This run uses the ASAP7 PDK with modified .lib files. The gates' delay, capacitance and power values were changed, so the results differ from those of the original ASAP7. The other PDK files (.lef, .gds, wire RC) are unchanged.

## src/rtl/des_pkg.sv

```systemverilog
// Shared constants, permutation tables and rotate helpers for the DES key schedule.
// Vector bit i corresponds to FIPS-46 bit i+1; the tables below are in FIPS numbering.
package des_pkg;

    localparam int NUM_ROUNDS = 16;
    localparam int KEY_W      = 64;
    localparam int CD_W       = 28;
    localparam int PC1_W      = 2 * CD_W;
    localparam int SUBKEY_W   = 48;
    localparam int RND_W      = $clog2(NUM_ROUNDS);

    localparam logic [1:0] SHIFT [0:NUM_ROUNDS-1] = '{
        2'd1, 2'd1, 2'd2, 2'd2, 2'd2, 2'd2, 2'd2, 2'd2,
        2'd1, 2'd2, 2'd2, 2'd2, 2'd2, 2'd2, 2'd2, 2'd1
    };

    typedef logic [0:0] state_t;
    localparam state_t IDLE  = 1'b0;
    localparam state_t SERVE = 1'b1;

    // PC-1: output position j takes FIPS key bit PC1_TABLE[j]
    localparam int PC1_TABLE [0:PC1_W-1] = '{
        57, 49, 41, 33, 25, 17,  9,
         1, 58, 50, 42, 34, 26, 18,
        10,  2, 59, 51, 43, 35, 27,
        19, 11,  3, 60, 52, 44, 36,
        63, 55, 47, 39, 31, 23, 15,
         7, 62, 54, 46, 38, 30, 22,
        14,  6, 61, 53, 45, 37, 29,
        21, 13,  5, 28, 20, 12,  4
    };

    // PC-2: output position j takes FIPS C||D bit PC2_TABLE[j]
    localparam int PC2_TABLE [0:SUBKEY_W-1] = '{
        14, 17, 11, 24,  1,  5,
         3, 28, 15,  6, 21, 10,
        23, 19, 12,  4, 26,  8,
        16,  7, 27, 20, 13,  2,
        41, 52, 31, 37, 47, 55,
        30, 40, 51, 45, 33, 48,
        44, 49, 39, 56, 34, 53,
        46, 42, 50, 36, 29, 32
    };

    // With FIPS bit 1 at [0], a DES left rotate moves bit [0] up to [27].
    function automatic logic [CD_W-1:0] rotl28(input logic [CD_W-1:0] x, input logic [1:0] n);
        logic [CD_W-1:0] r;
        case (n)
            2'd2:    r = {x[1:0], x[CD_W-1:2]};
            default: r = {x[0], x[CD_W-1:1]};
        endcase
        return r;
    endfunction

    function automatic logic [CD_W-1:0] rotr28(input logic [CD_W-1:0] x, input logic [1:0] n);
        logic [CD_W-1:0] r;
        case (n)
            2'd2:    r = {x[CD_W-3:0], x[CD_W-1:CD_W-2]};
            default: r = {x[CD_W-2:0], x[CD_W-1]};
        endcase
        return r;
    endfunction

endpackage

```

## src/rtl/key_permutation1.sv

```systemverilog
// PC-1: selects the 56 key bits (C in [27:0], D in [55:28]) from the 64-bit key.
module key_permutation1
    import des_pkg::*;
(
    input  logic [KEY_W-1:0] key_in,
    output logic [PC1_W-1:0] pc1_out
);

    logic [7:0] parity_bits;
    logic       parity_unused;

    genvar gi;
    generate
        for (gi = 0; gi < PC1_W; gi++) begin : g_pc1
            assign pc1_out[gi] = key_in[PC1_TABLE[gi] - 1];
        end
        // Parity bits never reach the schedule; collected only to mark them as intentionally dropped.
        for (gi = 0; gi < 8; gi++) begin : g_parity
            assign parity_bits[gi] = key_in[8 * gi + 7];
        end
    endgenerate

    assign parity_unused = ^parity_bits;

endmodule

```

## src/rtl/key_permutation2.sv

```systemverilog
// PC-2: compresses the 56-bit {D,C} register pair into a 48-bit round subkey.
module key_permutation2
    import des_pkg::*;
(
    input  logic [PC1_W-1:0]    cd,
    output logic [SUBKEY_W-1:0] subkey
);

    logic dropped_unused;

    genvar gi;
    generate
        for (gi = 0; gi < SUBKEY_W; gi++) begin : g_pc2
            assign subkey[gi] = cd[PC2_TABLE[gi] - 1];
        end
    endgenerate

    // FIPS bits 9,18,22,25,35,38,43,54 are discarded by PC-2.
    assign dropped_unused = ^{cd[8], cd[17], cd[21], cd[24], cd[34], cd[37], cd[42], cd[53]};

endmodule

```

## src/rtl/des_key_scheduler.sv

```systemverilog
// DES key schedule sequencer: latches a key, then issues 16 round subkeys over valid/ready,
// K1..K16 for encrypt or K16..K1 for decrypt.
module des_key_scheduler
    import des_pkg::*;
(
    input  logic                clk,
    input  logic                rst,
    input  logic                start,
    input  logic                decrypt,
    input  logic [KEY_W-1:0]    key_in,
    input  logic                subkey_ready,
    output logic [SUBKEY_W-1:0] subkey,
    output logic                subkey_valid,
    output logic [RND_W-1:0]    round_idx,
    output logic                busy,
    output logic                done
);

    logic [PC1_W-1:0] pc1;
    logic [CD_W-1:0]  c_reg, c_next;
    logic [CD_W-1:0]  d_reg, d_next;
    logic [RND_W-1:0] rnd_reg, rnd_next;
    logic             dir_reg, dir_next;
    logic             done_reg, done_next;
    state_t           state_reg, state_next;

    logic [RND_W-1:0] rnd_inc;
    logic [RND_W-1:0] rnd_rev;

    key_permutation1 u_pc1 (
        .key_in  (key_in),
        .pc1_out (pc1)
    );

    key_permutation2 u_pc2 (
        .cd     ({d_reg, c_reg}),
        .subkey (subkey)
    );

    assign rnd_inc = rnd_reg + 1'b1;
    assign rnd_rev = RND_W'(NUM_ROUNDS - 1) - rnd_reg;

    always_comb begin
        c_next     = c_reg;
        d_next     = d_reg;
        rnd_next   = rnd_reg;
        dir_next   = dir_reg;
        state_next = state_reg;
        done_next  = 1'b0;
        case (state_reg)
            IDLE: begin
                if (start) begin
                    dir_next   = decrypt;
                    rnd_next   = '0;
                    state_next = SERVE;
                    // Decrypt starts from C16/D16, which equals C0/D0 after a full 28-bit rotation.
                    if (decrypt) begin
                        c_next = pc1[CD_W-1:0];
                        d_next = pc1[PC1_W-1:CD_W];
                    end else begin
                        c_next = rotl28(pc1[CD_W-1:0], SHIFT[0]);
                        d_next = rotl28(pc1[PC1_W-1:CD_W], SHIFT[0]);
                    end
                end
            end
            SERVE: begin
                if (subkey_ready) begin
                    if (rnd_reg == RND_W'(NUM_ROUNDS - 1)) begin
                        state_next = IDLE;
                        rnd_next   = '0;
                        done_next  = 1'b1;
                    end else begin
                        rnd_next = rnd_inc;
                        if (dir_reg) begin
                            c_next = rotr28(c_reg, SHIFT[rnd_rev]);
                            d_next = rotr28(d_reg, SHIFT[rnd_rev]);
                        end else begin
                            c_next = rotl28(c_reg, SHIFT[rnd_inc]);
                            d_next = rotl28(d_reg, SHIFT[rnd_inc]);
                        end
                    end
                end
            end
            default: begin
                state_next = IDLE;
                rnd_next   = '0;
            end
        endcase
    end

    always_ff @(posedge clk) begin
        if (rst) begin
            c_reg     <= '0;
            d_reg     <= '0;
            rnd_reg   <= '0;
            dir_reg   <= 1'b0;
            done_reg  <= 1'b0;
            state_reg <= IDLE;
        end else begin
            c_reg     <= c_next;
            d_reg     <= d_next;
            rnd_reg   <= rnd_next;
            dir_reg   <= dir_next;
            done_reg  <= done_next;
            state_reg <= state_next;
        end
    end

    assign subkey_valid = (state_reg == SERVE);
    assign busy         = (state_reg == SERVE);
    assign round_idx    = rnd_reg;
    assign done         = done_reg;

endmodule
```

## config.mk

```make
export PLATFORM = asap7
export DESIGN_NAME = des_key_scheduler
export DESIGN_NICKNAME = d
export VERILOG_FILES = /design/src/rtl/des_pkg.sv /design/src/rtl/key_permutation1.sv /design/src/rtl/key_permutation2.sv /design/src/rtl/des_key_scheduler.sv
export SDC_FILE = /design/constraint.sdc
export NUM_CORES = 1
export LEC_CHECK = 0
export ABC_AREA = 0
export BC_NLDM_LIB_FILES = /design/modified/asap7sc7p5t_AO_RVT_FF_nldm_211120.lib /design/modified/asap7sc7p5t_INVBUF_RVT_FF_nldm_220122.lib /design/modified/asap7sc7p5t_OA_RVT_FF_nldm_211120.lib /design/modified/asap7sc7p5t_SIMPLE_RVT_FF_nldm_211120.lib /design/modified/asap7sc7p5t_SEQ_RVT_FF_nldm_220123.lib
export BUFFER_PORTS_ARGS = -buffer_cell BUFx2_ASAP7_75t_R
export CAP_MARGIN = 20
export CORE_MARGIN = 1.2
export CORE_UTILIZATION = 25
export CORNER = BC
export CTS_BUF_LIST = BUFx4_ASAP7_75t_R BUFx8_ASAP7_75t_R
export DETAILED_ROUTE_END_ITERATION = 10
export GPL_TIMING_DRIVEN = 0
export PLACE_DENSITY = 0.43
export SETUP_SLACK_MARGIN = 5.0
export SYNTH_ARGS = -nofsm -noshare
export SYNTH_HDL_FRONTEND = slang
export SYNTH_SLANG_ARGS = --single-unit
```

## constraint.sdc

```tcl
# times in ps, capacitances in fF
create_clock -name clk -period 455 [get_ports clk]
set_clock_uncertainty 20 [all_clocks]
set_input_delay 45.5 -clock clk [delete_from_list [all_inputs] [get_ports clk]]
set_output_delay 45.5 -clock clk [all_outputs]
set_load 10 [all_outputs]
```

## asap7_excerpts/config.mk

```make
# Excerpt of asap7/config.mk
# The design's config.mk overrides what is set with ?=.
export DONT_USE_CELLS          = *x1p*_ASAP7* *xp*_ASAP7*
export DONT_USE_CELLS          += SDF* ICG*
export IO_PLACER_H             ?= M4
export IO_PLACER_V             ?= M5
export PLACE_DENSITY ?= 0.60
export MIN_ROUTING_LAYER       ?= M2
export MIN_CLK_ROUTING_LAYER   ?= M4
export MAX_ROUTING_LAYER       ?= M7
```

## asap7_excerpts/tech.lef

```lef
# Excerpt of asap7/lef/asap7_tech_1x_201209.lef
LAYER M2
  TYPE ROUTING ;
  DIRECTION HORIZONTAL ;
  WIDTH 0.018 ;
  PITCH 0.045 0.036 ;
END M2
LAYER M3
  TYPE ROUTING ;
  DIRECTION VERTICAL ;
  PITCH 0.036 ;
  WIDTH 0.018 ;
END M3
LAYER M4
  TYPE ROUTING ;
  DIRECTION HORIZONTAL ;
  PITCH 0.048 ;
  WIDTH 0.024 ;
END M4
LAYER M5
  TYPE ROUTING ;
  DIRECTION VERTICAL ;
  PITCH 0.048 ;
  WIDTH 0.024 ;
END M5
LAYER M6
  TYPE ROUTING ;
  DIRECTION HORIZONTAL ;
  PITCH 0.064 ;
  WIDTH 0.032 ;
END M6
LAYER M7
  TYPE ROUTING ;
  DIRECTION VERTICAL ;
  PITCH 0.064 ;
  WIDTH 0.032 ;
  TYPE ROUTING ;
  DIRECTION VERTICAL ;
END M7
# Excerpt of asap7/lef/asap7sc7p5t_28_R_1x_220121a.lef
SITE asap7sc7p5t
  CLASS CORE ;
  SIZE 0.054 BY 0.270 ;
END asap7sc7p5t
```

## asap7_excerpts/setRC.tcl

```tcl
# Excerpt of asap7/setRC.tcl
# Resistance in kohm and capacitance in fF, per um of wire. Final timing uses extracted values instead.
set_layer_rc -layer M2 -resistance 4.62311E-02 -capacitance 1.84542E-01
set_layer_rc -layer M3 -resistance 3.63251E-02 -capacitance 1.53955E-01
set_layer_rc -layer M4 -resistance 2.03083E-02 -capacitance 1.89434E-01
set_layer_rc -layer M5 -resistance 1.93005E-02 -capacitance 1.71593E-01
set_layer_rc -layer M6 -resistance 1.18619E-02 -capacitance 1.76146E-01
set_layer_rc -layer M7 -resistance 1.25311E-02 -capacitance 1.47030E-01
set_wire_rc -signal -resistance 3.23151E-02 -capacitance 1.73323E-01
set_wire_rc -clock -resistance 5.13971E-02 -capacitance 1.44549E-01
```

## asap7_excerpts/modified/cells.lib

```liberty
/* modified .lib: these are not the original PDK's values */
/* Excerpt of the modified library that the flow read. Cells: for some kinds of gate, the type with
   the most instances after synthesis of the first run. It also covers part of the worst setup path
   after layout of the first run. Delay tables are given for some arcs of that path, cut to the rows
   and columns near its slews and loads. The other tables are samples, cut to their first index
   points. Units and nominal conditions, the same in each file, are given once. Other cells,
   attributes and tables are omitted. */
/* /design/modified/asap7sc7p5t_AO_RVT_FF_nldm_211120.lib (modified) */
library (asap7sc7p5t_AO_RVT_FF_nldm_211120) {
  delay_model : table_lookup;
  capacitive_load_unit (1,ff);
  leakage_power_unit : "1pW";
  time_unit : "1ps";
  voltage_unit : "1V";
  nom_voltage : 0.77;
  lu_table_template (delay_template_7x7_x1) {
    variable_1 : input_net_transition;
    variable_2 : total_output_net_capacitance;
  }
  cell (AO21x1_ASAP7_75t_R) {
    area : 0.08748;
    leakage_power () {
      value : 48.3889;
    }
    pin (Y) {
      direction : output;
      function : "(A1 * A2) + (B)";
      timing () {
        related_pin : "A1";
        timing_sense : positive_unate;
        timing_type : combinational;
        cell_rise (delay_template_7x7_x1) {
          index_1 ("5, 10");
          index_2 ("0.72, 1.44, 2.88");
          values ( \
            "19.0735, 22.5922, 28.8946", \
            "20.4316, 23.956, 30.2501" \
          );
        }
      }
    }
    pin (A1) {
      direction : input;
      capacitance : 0.570407;
    }
    pin (A2) {
      direction : input;
      capacitance : 0.583439;
    }
    pin (B) {
      direction : input;
      capacitance : 0.583706;
    }
  }
}
/* /design/modified/asap7sc7p5t_INVBUF_RVT_FF_nldm_220122.lib (modified) */
library (asap7sc7p5t_INVBUF_RVT_FF_nldm_211120) {
  lu_table_template (delay_template_7x7_x1) {
    variable_1 : input_net_transition;
    variable_2 : total_output_net_capacitance;
  }
  power_lut_template (power_template_7x7_x1) {
    variable_1 : input_transition_time;
    variable_2 : total_output_net_capacitance;
  }
  cell (BUFx2_ASAP7_75t_R) {
    area : 0.0729;
    leakage_power () {
      value : 103.505;
    }
    pin (Y) {
      direction : output;
      function : "A";
      internal_power () {
        related_pin : "A";
        rise_power (power_template_7x7_x1) {
          index_1 ("5, 10, 20");
          index_2 ("1.44, 2.88, 5.76");
          values ( \
            "0.250091, 0.261504, 0.273617", \
            "0.242605, 0.252543, 0.264075", \
            "0.236249, 0.243192, 0.249369" \
          );
        }
      }
    }
    pin (A) {
      direction : input;
      capacitance : 0.571272;
    }
  }
  cell (BUFx3_ASAP7_75t_R) {
    area : 0.08748;
    pin (Y) {
      direction : output;
      function : "A";
      timing () {
        related_pin : "A";
        timing_sense : positive_unate;
        timing_type : combinational;
        cell_fall (delay_template_7x7_x1) {
          index_1 ("10, 20, 40, 80");
          index_2 ("5.76, 11.52");
          values ( \
            "26.8034, 33.9068", \
            "31.3701, 38.4924", \
            "38.5223, 45.7848", \
            "48.5366, 55.9695" \
          );
        }
      }
    }
    pin (A) {
      direction : input;
      capacitance : 0.686578;
    }
  }
  cell (INVx1_ASAP7_75t_R) {
    area : 0.04374;
    leakage_power () {
      value : 20.5482;
    }
    pin (Y) {
      direction : output;
      function : "!A";
      timing () {
        related_pin : "A";
        timing_sense : negative_unate;
        timing_type : combinational;
        cell_rise (delay_template_7x7_x1) {
          index_1 ("5, 10");
          index_2 ("0.72, 1.44");
          values ( \
            "6.33211, 8.73981", \
            "8.13408, 10.7901" \
          );
        }
      }
    }
    pin (A) {
      direction : input;
      capacitance : 0.656367;
    }
  }
}
/* /design/modified/asap7sc7p5t_OA_RVT_FF_nldm_211120.lib (modified) */
library (asap7sc7p5t_OA_RVT_FF_nldm_211120) {
  lu_table_template (delay_template_7x7_x1) {
    variable_1 : input_net_transition;
    variable_2 : total_output_net_capacitance;
  }
  power_lut_template (power_template_7x7_x1) {
    variable_1 : input_transition_time;
    variable_2 : total_output_net_capacitance;
  }
  cell (OA211x2_ASAP7_75t_R) {
    area : 0.11664;
    leakage_power () {
      value : 62.6259;
    }
    pin (Y) {
      direction : output;
      function : "(A1 * B * C) + (A2 * B * C)";
      timing () {
        related_pin : "A2";
        timing_sense : positive_unate;
        timing_type : combinational;
        cell_fall (delay_template_7x7_x1) {
          index_1 ("20, 40, 80");
          index_2 ("1.44, 2.88, 5.76");
          values ( \
            "43.3852, 47.9271, 55.265", \
            "52.5753, 57.08, 64.4561", \
            "66.2947, 71.0755, 78.8193" \
          );
        }
      }
      internal_power () {
        related_pin : "C";
        when : "(!A1 * A2 * B)";
        rise_power (power_template_7x7_x1) {
          index_1 ("5, 10");
          index_2 ("1.44, 2.88, 5.76");
          values ( \
            "0.367644, 0.377255, 0.392048", \
            "0.364235, 0.37352, 0.388441" \
          );
        }
      }
    }
    pin (A1) {
      direction : input;
      capacitance : 0.378816;
    }
    pin (A2) {
      direction : input;
      capacitance : 0.399293;
    }
    pin (B) {
      direction : input;
      capacitance : 0.305912;
    }
    pin (C) {
      direction : input;
      capacitance : 0.313083;
    }
  }
}
/* /design/modified/asap7sc7p5t_SIMPLE_RVT_FF_nldm_211120.lib (modified) */
library (asap7sc7p5t_SIMPLE_RVT_FF_nldm_250407) {
  lu_table_template (delay_template_7x7) {
    variable_1 : input_net_transition;
    variable_2 : total_output_net_capacitance;
  }
  cell (AND2x2_ASAP7_75t_R) {
    area : 0.08748;
    cell_leakage_power : 52.092;
    leakage_power () {
      value : 52.092;
    }
    pin (Y) {
      direction : output;
      function : "(A * B)";
    }
    pin (A) {
      direction : input;
      capacitance : 0.463732;
    }
    pin (B) {
      direction : input;
      capacitance : 0.473149;
    }
  }
  cell (AND4x1_ASAP7_75t_R) {
    area : 0.10206;
    pin (Y) {
      direction : output;
      function : "(A * B * C * D)";
      timing () {
        related_pin : "A";
        timing_sense : positive_unate;
        timing_type : combinational;
        cell_rise (delay_template_7x7) {
          index_1 ("20, 40, 80");
          index_2 ("2.88, 5.76, 11.52");
          values ( \
            "33.8225, 43.1565, 60.4014", \
            "38.2381, 47.7271, 65.0461", \
            "44.2386, 53.716, 71.4295" \
          );
        }
      }
    }
    pin (A) {
      direction : input;
      capacitance : 0.539224;
    }
    pin (B) {
      direction : input;
      capacitance : 0.503364;
    }
    pin (C) {
      direction : input;
      capacitance : 0.501931;
    }
    pin (D) {
      direction : input;
      capacitance : 0.516646;
    }
  }
  cell (NAND3x1_ASAP7_75t_R) {
    area : 0.16038;
    cell_leakage_power : 120.079;
    leakage_power () {
      value : 120.079;
    }
    pin (Y) {
      direction : output;
      function : "(!A) + (!B) + (!C)";
      timing () {
        related_pin : "A";
        timing_sense : negative_unate;
        timing_type : combinational;
        cell_rise (delay_template_7x7) {
          index_1 ("20, 40, 80");
          index_2 ("0.72, 1.44, 2.88");
          values ( \
            "15.8925, 19.691, 25.8572", \
            "20.9821, 25.9042, 33.9095", \
            "28.7392, 35.0936, 45.7122" \
          );
        }
      }
    }
    pin (A) {
      direction : input;
      capacitance : 1.15075;
    }
    pin (B) {
      direction : input;
      capacitance : 1.11939;
    }
    pin (C) {
      direction : input;
      capacitance : 1.08006;
    }
  }
  cell (NOR2x1_ASAP7_75t_R) {
    area : 0.08748;
    cell_leakage_power : 29.3587;
    leakage_power () {
      value : 29.3587;
    }
    pin (Y) {
      direction : output;
      function : "(!A * !B)";
      timing () {
        related_pin : "A";
        timing_sense : negative_unate;
        timing_type : combinational;
        cell_fall (delay_template_7x7) {
          index_1 ("20, 40");
          index_2 ("2.88, 5.76");
          values ( \
            "18.7411, 26.3153", \
            "24.2497, 33.2639" \
          );
        }
      }
    }
    pin (A) {
      direction : input;
      capacitance : 1.01318;
    }
    pin (B) {
      direction : input;
      capacitance : 1.0269;
    }
  }
  cell (OR3x1_ASAP7_75t_R) {
    area : 0.08748;
    cell_leakage_power : 80.8154;
    leakage_power () {
      value : 80.8154;
    }
    pin (Y) {
      direction : output;
      function : "(A) + (B) + (C)";
    }
    pin (A) {
      direction : input;
      capacitance : 0.444513;
    }
    pin (B) {
      direction : input;
      capacitance : 0.416967;
    }
    pin (C) {
      direction : input;
      capacitance : 0.439462;
    }
  }
  cell (OR4x1_ASAP7_75t_R) {
    area : 0.10206;
    pin (Y) {
      direction : output;
      function : "(A) + (B) + (C) + (D)";
      timing () {
        related_pin : "C";
        timing_sense : positive_unate;
        timing_type : combinational;
        cell_fall (delay_template_7x7) {
          index_1 ("10, 20, 40");
          index_2 ("1.44, 2.88, 5.76");
          values ( \
            "56.6838, 65.9619, 81.5686", \
            "60.1577, 69.4364, 85.0486", \
            "66.2322, 75.6271, 91.4054" \
          );
        }
      }
    }
    pin (A) {
      direction : input;
      capacitance : 0.446712;
    }
    pin (B) {
      direction : input;
      capacitance : 0.417279;
    }
    pin (C) {
      direction : input;
      capacitance : 0.416387;
    }
    pin (D) {
      direction : input;
      capacitance : 0.428701;
    }
  }
}
/* /design/modified/asap7sc7p5t_SEQ_RVT_FF_nldm_220123.lib (modified) */
library (asap7sc7p5t_SEQ_RVT_FF_nldm_220123) {
  lu_table_template (delay_template_7x7) {
    variable_1 : input_net_transition;
    variable_2 : total_output_net_capacitance;
  }
  power_lut_template (passive_power_template_7x1) {
    variable_1 : input_transition_time;
  }
  cell (DFFHQNx1_ASAP7_75t_R) {
    area : 0.2916;
    leakage_power () {
      value : 110.01;
    }
    pin (QN) {
      direction : output;
      function : "IQN";
    }
    pin (CLK) {
      direction : input;
      capacitance : 0.50113;
      internal_power () {
        when : "(!D * !QN)";
        fall_power (passive_power_template_7x1) {
          index_1 ("5, 10");
          values ( \
            "1.09491, 1.08607" \
          );
        }
      }
    }
    pin (D) {
      direction : input;
      capacitance : 0.596496;
    }
    ff (IQN,IQNN) {
      clocked_on : "CLK";
      next_state : "!D";
    }
  }
  cell (DFFHQNx2_ASAP7_75t_R) {
    area : 0.30618;
    pin (QN) {
      direction : output;
      function : "IQN";
      timing () {
        related_pin : "CLK";
        timing_sense : non_unate;
        timing_type : rising_edge;
        cell_rise (delay_template_7x7) {
          index_1 ("20, 40, 80");
          index_2 ("2.88, 5.76, 11.52");
          values ( \
            "86.7028, 97.9385, 116.062", \
            "93.5884, 104.823, 122.947", \
            "102.438, 113.679, 131.801" \
          );
        }
      }
    }
    pin (CLK) {
      direction : input;
      capacitance : 0.501081;
    }
    pin (D) {
      direction : input;
      capacitance : 0.596691;
    }
    ff (IQN,IQNN) {
      clocked_on : "CLK";
      next_state : "!D";
    }
  }
}
```

The following results are with the modified .lib, not the original.
======== The excerpt's cells in the synthesized netlist of the first run ========
instances and area
  cell type                      number  area (µm²)
  BUFx2                          136     9.914
  OA211x2                        117     13.647
  OR3x1                          109     9.535
  OR4x1                          103     10.512
  INVx1                          82      3.587
  DFFHQNx1                       63      18.371
  NAND3x1                        51      8.179
  NOR2x1                         37      3.237
  AO21x1                         33      2.887
  AND2x2                         8       0.700
  BUFx3                          2       0.175
  AND4x1                         1       0.102
  types not in the excerpt (11)  80      8.325
  all cells                      822     89.171

======== Cell delays on the worst setup path of the routed design of the first run ========
Loads are pin plus wire capacitance. Wire resistance can move a delay away from a plain table lookup.
launch
  path type ............................... flip-flop to flip-flop
  launch clock arrival .................... 73.4 ps
arcs
  cell type  arc      edges       wire delay to the input (ps)  input transition (ps)  fanout  load (fF)  cell delay (ps)  output arrival (ps)
  DFFHQNx2   CLK->QN  rise->rise  0.0                           23.5                   6       4.41       93.5             166.9
  AND4x1     A->Y     rise->rise  0.9                           47.2                   3       4.09       42.8             210.6
  BUFx3      A->Y     rise->rise  1.1                           35.7                   10      7.33       36.2             247.9
  NOR2x1     A->Y     rise->fall  0.7                           28.0                   4       3.28       21.9             270.5
  BUFx3      A->Y     fall->fall  0.6                           27.3                   10      8.74       36.9             308.0
  BUFx2      A->Y     fall->fall  2.3                           29.2                   10      5.92       38.8             349.1
  OA211x2    A2->Y    fall->fall  1.6                           28.6                   1       0.57       44.6             395.3
  OR4x1      C->Y     fall->fall  0.1                           14.7                   1       1.61       59.4             454.7
  NAND3x1    A->Y     fall->rise  0.2                           29.7                   1       0.67       18.1             473.0
end of the path
  data arrival time ....................... 473.1 ps
  data required time ...................... 488.6 ps
  path slack .............................. 15.5 ps

The following results are with the modified .lib, not the original.
==> results.json, run 1 <==
{
  "finalCritPeriodShare": 0.966,
  "slew_violations": 0,
  "hpwl_um": 2340,
  "power.leakage_nw": 58.4,
  "ys_seq_elements": 63,
  "max_freq_mhz": 2280,
  "start_kind": "flop",
  "p_per_area_nw_per_um2": 8340,
  "wl_m4_um": 204,
  "die_width_um": 21.3,
  "tightest_slew_ps": 78.0,
  "cts_root_buf": "BUFx4",
  "final_layout_size_suffix_gt1_frac": 0.454,
  "drt-total-wl_um": 3050,
  "peakVddDrop_mv": 1.63,
  "cts_made_buffers": 9,
  "wl_m3_um": 1390,
  "ant_nets": 0,
  "die_h_um": 21.3,
  "hold_viol": 0,
  "wl_per_cell_um": 2.78,
  "critPathMaxStageDelay_ps": 94,
  "routabilityCongestion": 0.576,
  "die_area_um2": 453,
  "syn-cell-area_um2": 89.2,
  "synthCells": 822,
  "vias_per_cell": 7.56,
  "synth.distinct_cells": 23,
  "ys_seq_area_frac": 0.206,
  "rsz0062_at_grt": "false",
  "synth_top_cell_by_area": "DFFHQNx1",
  "cp.arrival_ps": 473,
  "clk_pin_slew_worst_paths_ps": 23,
  "core_um2": 350,
  "cp.depth": 8,
  "cpMostUsedCell": "BUFx3",
  "setup_viol": 0,
  "htree_levels": 3,
  "status": "finished, final reports clean",
  "drtPass1Iterations": 4,
  "hold_ws_ps": 2.46,
  "power.total_mw": 0.867,
  "fin_crit_ps": 439,
  "cap_violations": 0,
  "cts_sinks": 63,
  "max_slew_margin": 0.756,
  "io_pins": 124,
  "io_buffer_count": 114,
  "synth_nets": 891,
  "critPathBufInv": 3,
  "area_delta_synth_final_pct": 16.5,
  "synth_area_leaders": "DFFHQNx1 (21%), OA211x2 (15%), OR4x1 (12%), BUFx2 (11%), OR3x1 (11%)",
  "n_antenna_cell": 0,
  "initial_core_util": 0.255,
  "grt_pass1_wl_um": 4450,
  "cts.path.max_buffers": 2,
  "rows": 69,
  "layout.nets": 1024,
  "critPathMaxFanout": 10,
  "drc": 0,
  "grt_pass1_vias": 7824,
  "track_usage": 0.0787,
  "synth_top_area_share": 0.206,
  "cpLargestDelayFamily": "simple AND/OR/NAND/NOR gates",
  "crit_slowest_cell": "DFFHQNx2",
  "hold_depth": 4,
  "grt_max_degree": 12,
  "critPathCaptureType": "flop",
  "crit_required_ps": 489,
  "m2Wirelength_um": 1390,
  "hp-class": "in -> reg",
  "tns_ps": 0,
  "final_util": 0.297,
  "clk_latency_ps": 74,
  "drtIter0Drc": 210,
  "rr_worst_depth": 8,
  "grt_overflow": 0,
  "worstPathCellList": "AND4x1, BUFx3, NOR2x1, BUFx3, BUFx2, OA211x2, OR4x1, NAND3x1",
  "vias": 8302,
  "cts_tree": "done",
  "critPathKind": "reg -> reg",
  "syn_area_per_cell_um2": 0.108,
  "ys_warn_count": 1
}
## cells by family (layout without fill, tap and decap cells)
family,after synthesis,after routing,synth area share
flops,63,63,0.206
compound gates,188,188,0.235
simple gates,347,347,0.399
buf+inv,224,362,0.160
## metrics by stage
step | area [um2] | setup slack, ps | cells
after global routing | 104 | 6.76 | 1098
after floorplan | 89.2 | 59.7 | 822
after CTS | 104 | 7.41 | 1096
after global placement | 102 | 10.2 | 1074
final | 104 | 15.5 | 1098
after detailed placement | 102 | 6.34 | 1074
## routing by layer
metal / track usage / vias to the layer above / part of all wire
M6: 0 / 0 / 0
M7: 0 / - / 0
M1: - / 3204 / -
M4: 0.0208 / 71 / 0.067
M2: 0.196 / 4557 / 0.46
M5: 0.0149 / 2 / 0.022
M3: 0.151 / 468 / 0.46
## worst paths after layout
check / from / slack [ps] / endpoint
min reg2reg: c_reg[17]$_SDFFE_PP0P_ / 74 / c_reg[17]$_SDFFE_PP0P_
min: key_in[33] / 2 / c_reg[10]$_SDFFE_PP0P_
max: round_idx[0]$_SDFFE_PP0P_ / 16 / c_reg[2]$_SDFFE_PP0P_
max reg2reg: round_idx[0]$_SDFFE_PP0P_ / 16 / c_reg[2]$_SDFFE_PP0P_
## cells in the mapped netlist (all sizes together)
cell	instances
OA211	117
AO21	33
NAND2	28
OR2	3
AO221	5
OR3	109
BUF	142
AOI21	1
OR4	103
OA21	25
NOR2	37
AOI22	1
DFFHQN	63
NAND3	51
AND3	7
INV	82
AO31	1
AND4	1
OAI21	4
AOI211	1
AND2	8
## placed cells by master (no fill, tap or decap), types with 28 or more instances in the layout
master    instances
AO21x1           33
NAND2x1          28
OR3x1           109
NAND3x1          51
OR4x1           103
NOR2x1           37
INVx1            82
DFFHQNx1         61
OA211x2         117
BUFx2           254
## layout make-up
class	count	area, um2
Timing Repair Buffer	122	8.94
Multi-Input combinational cell	535	56.5
Fill cell	1866	246
Clock inverter	3	0.190
Clock buffer	13	1.55
Inverter	82	3.59
Tap cell	138	4.02
Sequential cell	63	18.4
Buffer	142	10.7
## power by group
| part | internal [mW] | switching (mW) |
|---|---|---|
| Sequential | 0.346 | 0.0178 |
| Combinational | 0.177 | 0.151 |
| Clock | 0.0930 | 0.0821 |
| Total | 0.616 | 0.251 |
## repair_timing
action / CTS / global route
hold buffers: 5 / 0
setup endpoints to repair: 22 / 50
endpoints found under the hold margin: 6 / 0
setup buffers: 1 / 2
resized for setup: 0 / 3
pin swaps: 1 / 0
## worst register-to-register path, stage by stage (launching register included)
cell,delay (ps)
DFFHQNx2,94
AND4x1,44
BUFx3,37
NOR2x1,23
BUFx3,38
BUFx2,41
OA211x2,46
OR4x1,59
NAND3x1,18
No activity file was read; power rests on OpenSTA's default activity.
==> run 2: changes to the inputs <==
CAP_MARGIN = default   (was 20)
PLACE_DENSITY = default   (was 0.43)
The following results are with the modified .lib, not the original.
==> run 2 against run 1 <==
Net effect:
- register-to-register slack hardly changed
- utilization is 0.17 points lower
- sequential power about the same
- via count rose by 2.1%
- design area is 0.59% lower
- flip-flop and latch count unchanged
==> results.json, run 2 (synthesized netlist as in run 1, its figures left out) <==
{
  "drt-total-wl_um": 2820,
  "fin_crit_ps": 440,
  "crit_start": "round_idx[0]$_SDFFE_PP0P_",
  "grt_overflow": 0,
  "rows": 69,
  "cp.arrival_ps": 473,
  "peakVddDrop_mv": 1.79,
  "cp.depth": 8,
  "cpMostUsedCell": "BUFx3",
  "finalCritPeriodShare": 0.968,
  "tightest_slew_ps": 73.9,
  "layout.nets": 1019,
  "vias_per_cell": 7.77,
  "drtIter0Drc": 277,
  "wl_m4_um": 354,
  "n_antenna_cell": 0,
  "grt_pass1_vias": 7552,
  "setup_viol": 0,
  "power.leakage_nw": 57.8,
  "cts_tree": "done",
  "critPathCaptureType": "flop",
  "cts_root_buf": "BUFx4",
  "place_area_um2": 102,
  "hold_depth": 3,
  "slew_violations": 0,
  "cap_violations": 0,
  "worstPathCellList": "AND4x1, BUFx3, NOR2x1, BUFx3, BUFx2, OA211x2, OR4x1, NAND3x1",
  "hold_viol": 0,
  "pre_cts_ws_ps": 11.1,
  "cts.path.max_buffers": 2,
  "crit_required_ps": 488,
  "core_um2": 350,
  "die_h_um": 21.3,
  "cts_sinks": 63,
  "multiInputGateArea_um2": 56.5,
  "drc": 0,
  "start_kind": "flop",
  "area_delta_synth_final_pct": 15.8,
  "grt_max_degree": 12,
  "critPathMaxStageDelay_ps": 95,
  "max_slew_margin": 0.769,
  "reg2reg_from": "round_idx[0]$_SDFFE_PP0P_",
  "crit_slowest_cell": "DFFHQNx2",
  "clk_pin_slew_worst_paths_ps": 23,
  "htree_levels": 3,
  "io_pins": 124,
  "io_buffer_count": 114,
  "die_width_um": 21.3,
  "rsz0062_at_grt": "false",
  "initial_core_util": 0.255,
  "vias": 8478,
  "cts_made_buffers": 9,
  "mostFrequentLayoutCell": "BUFx2",
  "layout_common_cells": "BUFx2 (252), OA211x2 (117), OR3x1 (109), OR4x1 (103), INVx1 (82)",
  "die_area_um2": 453,
  "critPathBufInv": 3,
  "ant_nets": 0,
  "cpLargestDelayFamily": "simple AND/OR/NAND/NOR gates",
  "wl_per_cell_um": 2.58,
  "fill_cells": 1742,
  "hpwl_um": 2170,
  "track_usage": 0.0726,
  "drtPass1Iterations": 4,
  "max_freq_mhz": 2270,
  "hp-class": "in -> reg",
  "tns_ps": 0,
  "final_layout_size_suffix_gt1_frac": 0.450,
  "critPathMaxFanout": 10,
  "critPathKind": "reg -> reg",
  "hp-start": "start",
  "routabilityCongestion": 0.583,
  "p_per_area_nw_per_um2": 8230,
  "wl_m3_um": 1210,
  "rr_worst_depth": 8,
  "regArea_um2": 18.4,
  "grt_pass1_wl_um": 4200,
  "final_area_um2": 103,
  "status": "finished, final reports clean",
  "m2Wirelength_um": 1150,
  "finalWorstSetupSlack_ps": 14.7,
  "clk_latency_ps": 74
}
run 2: cell types whose count changed in the layout (fill, tap and decap cells not counted), sizes merged:
cell,before,now
INV,85,83
BUF,277,272
run 2: power breakdown:
group          internal, mW  switching [mW]  total (mW)  leakage, nW
sequential            0.346          0.0179       0.364         7.57
combinational         0.176           0.148       0.324         48.8
clock                0.0860          0.0760       0.162         1.38
run 2: cell type report:
class	instances	share of cell area
Inverter	82	0.0347
Timing Repair Buffer	117	0.0827
Sequential cell	63	0.178
Tap cell	138	0.0390
Clock inverter	1	0.000565
Buffer	142	0.103
Clock buffer	13	0.0143
Multi-Input combinational cell	535	0.547
run 2: metrics by stage:
stage	hold WS [ps]	total power [mW]	std cells	util
floorplan	43.4	0.637	822	-
global placement	70.0	0.699	1074	0.290
detailed placement	70.2	0.699	1074	0.290
CTS	1.07	0.851	1091	0.295
global route	2.30	0.870	1091	0.295
finish	1.86	0.851	1091	0.295
run 2: repair_timing:
action	4_1_cts	5_1_grt
gates cloned	0	0
endpoints found under the hold margin	3	0
setup endpoints to repair	6	43
gates resized for setup	0	2
setup buffers	1	0
hold buffers	2	0
pin swaps	1	1
run 2: path summary, 6_finish.rpt:
kind	endpoint	slack, ps
worst min-delay path	busy$_SDFF_PP0_	2
worst max register to register	c_reg[7]$_SDFFE_PP0P_	15
worst max-delay path	c_reg[7]$_SDFFE_PP0P_	15
worst min register to register	c_reg[17]$_SDFFE_PP0P_	73
run 2: routing by layer:
layer  track usage  up-vias
M7               0        -
M3           0.129      686
M4          0.0288       89
M6               0        2
M5          0.0178        5
M2           0.181     4504
M1               -     3192
run 2: worst min-delay path, cell delays in order:
cell	delay [ps]
BUFx2	18
OA211x2	36
BUFx2	21
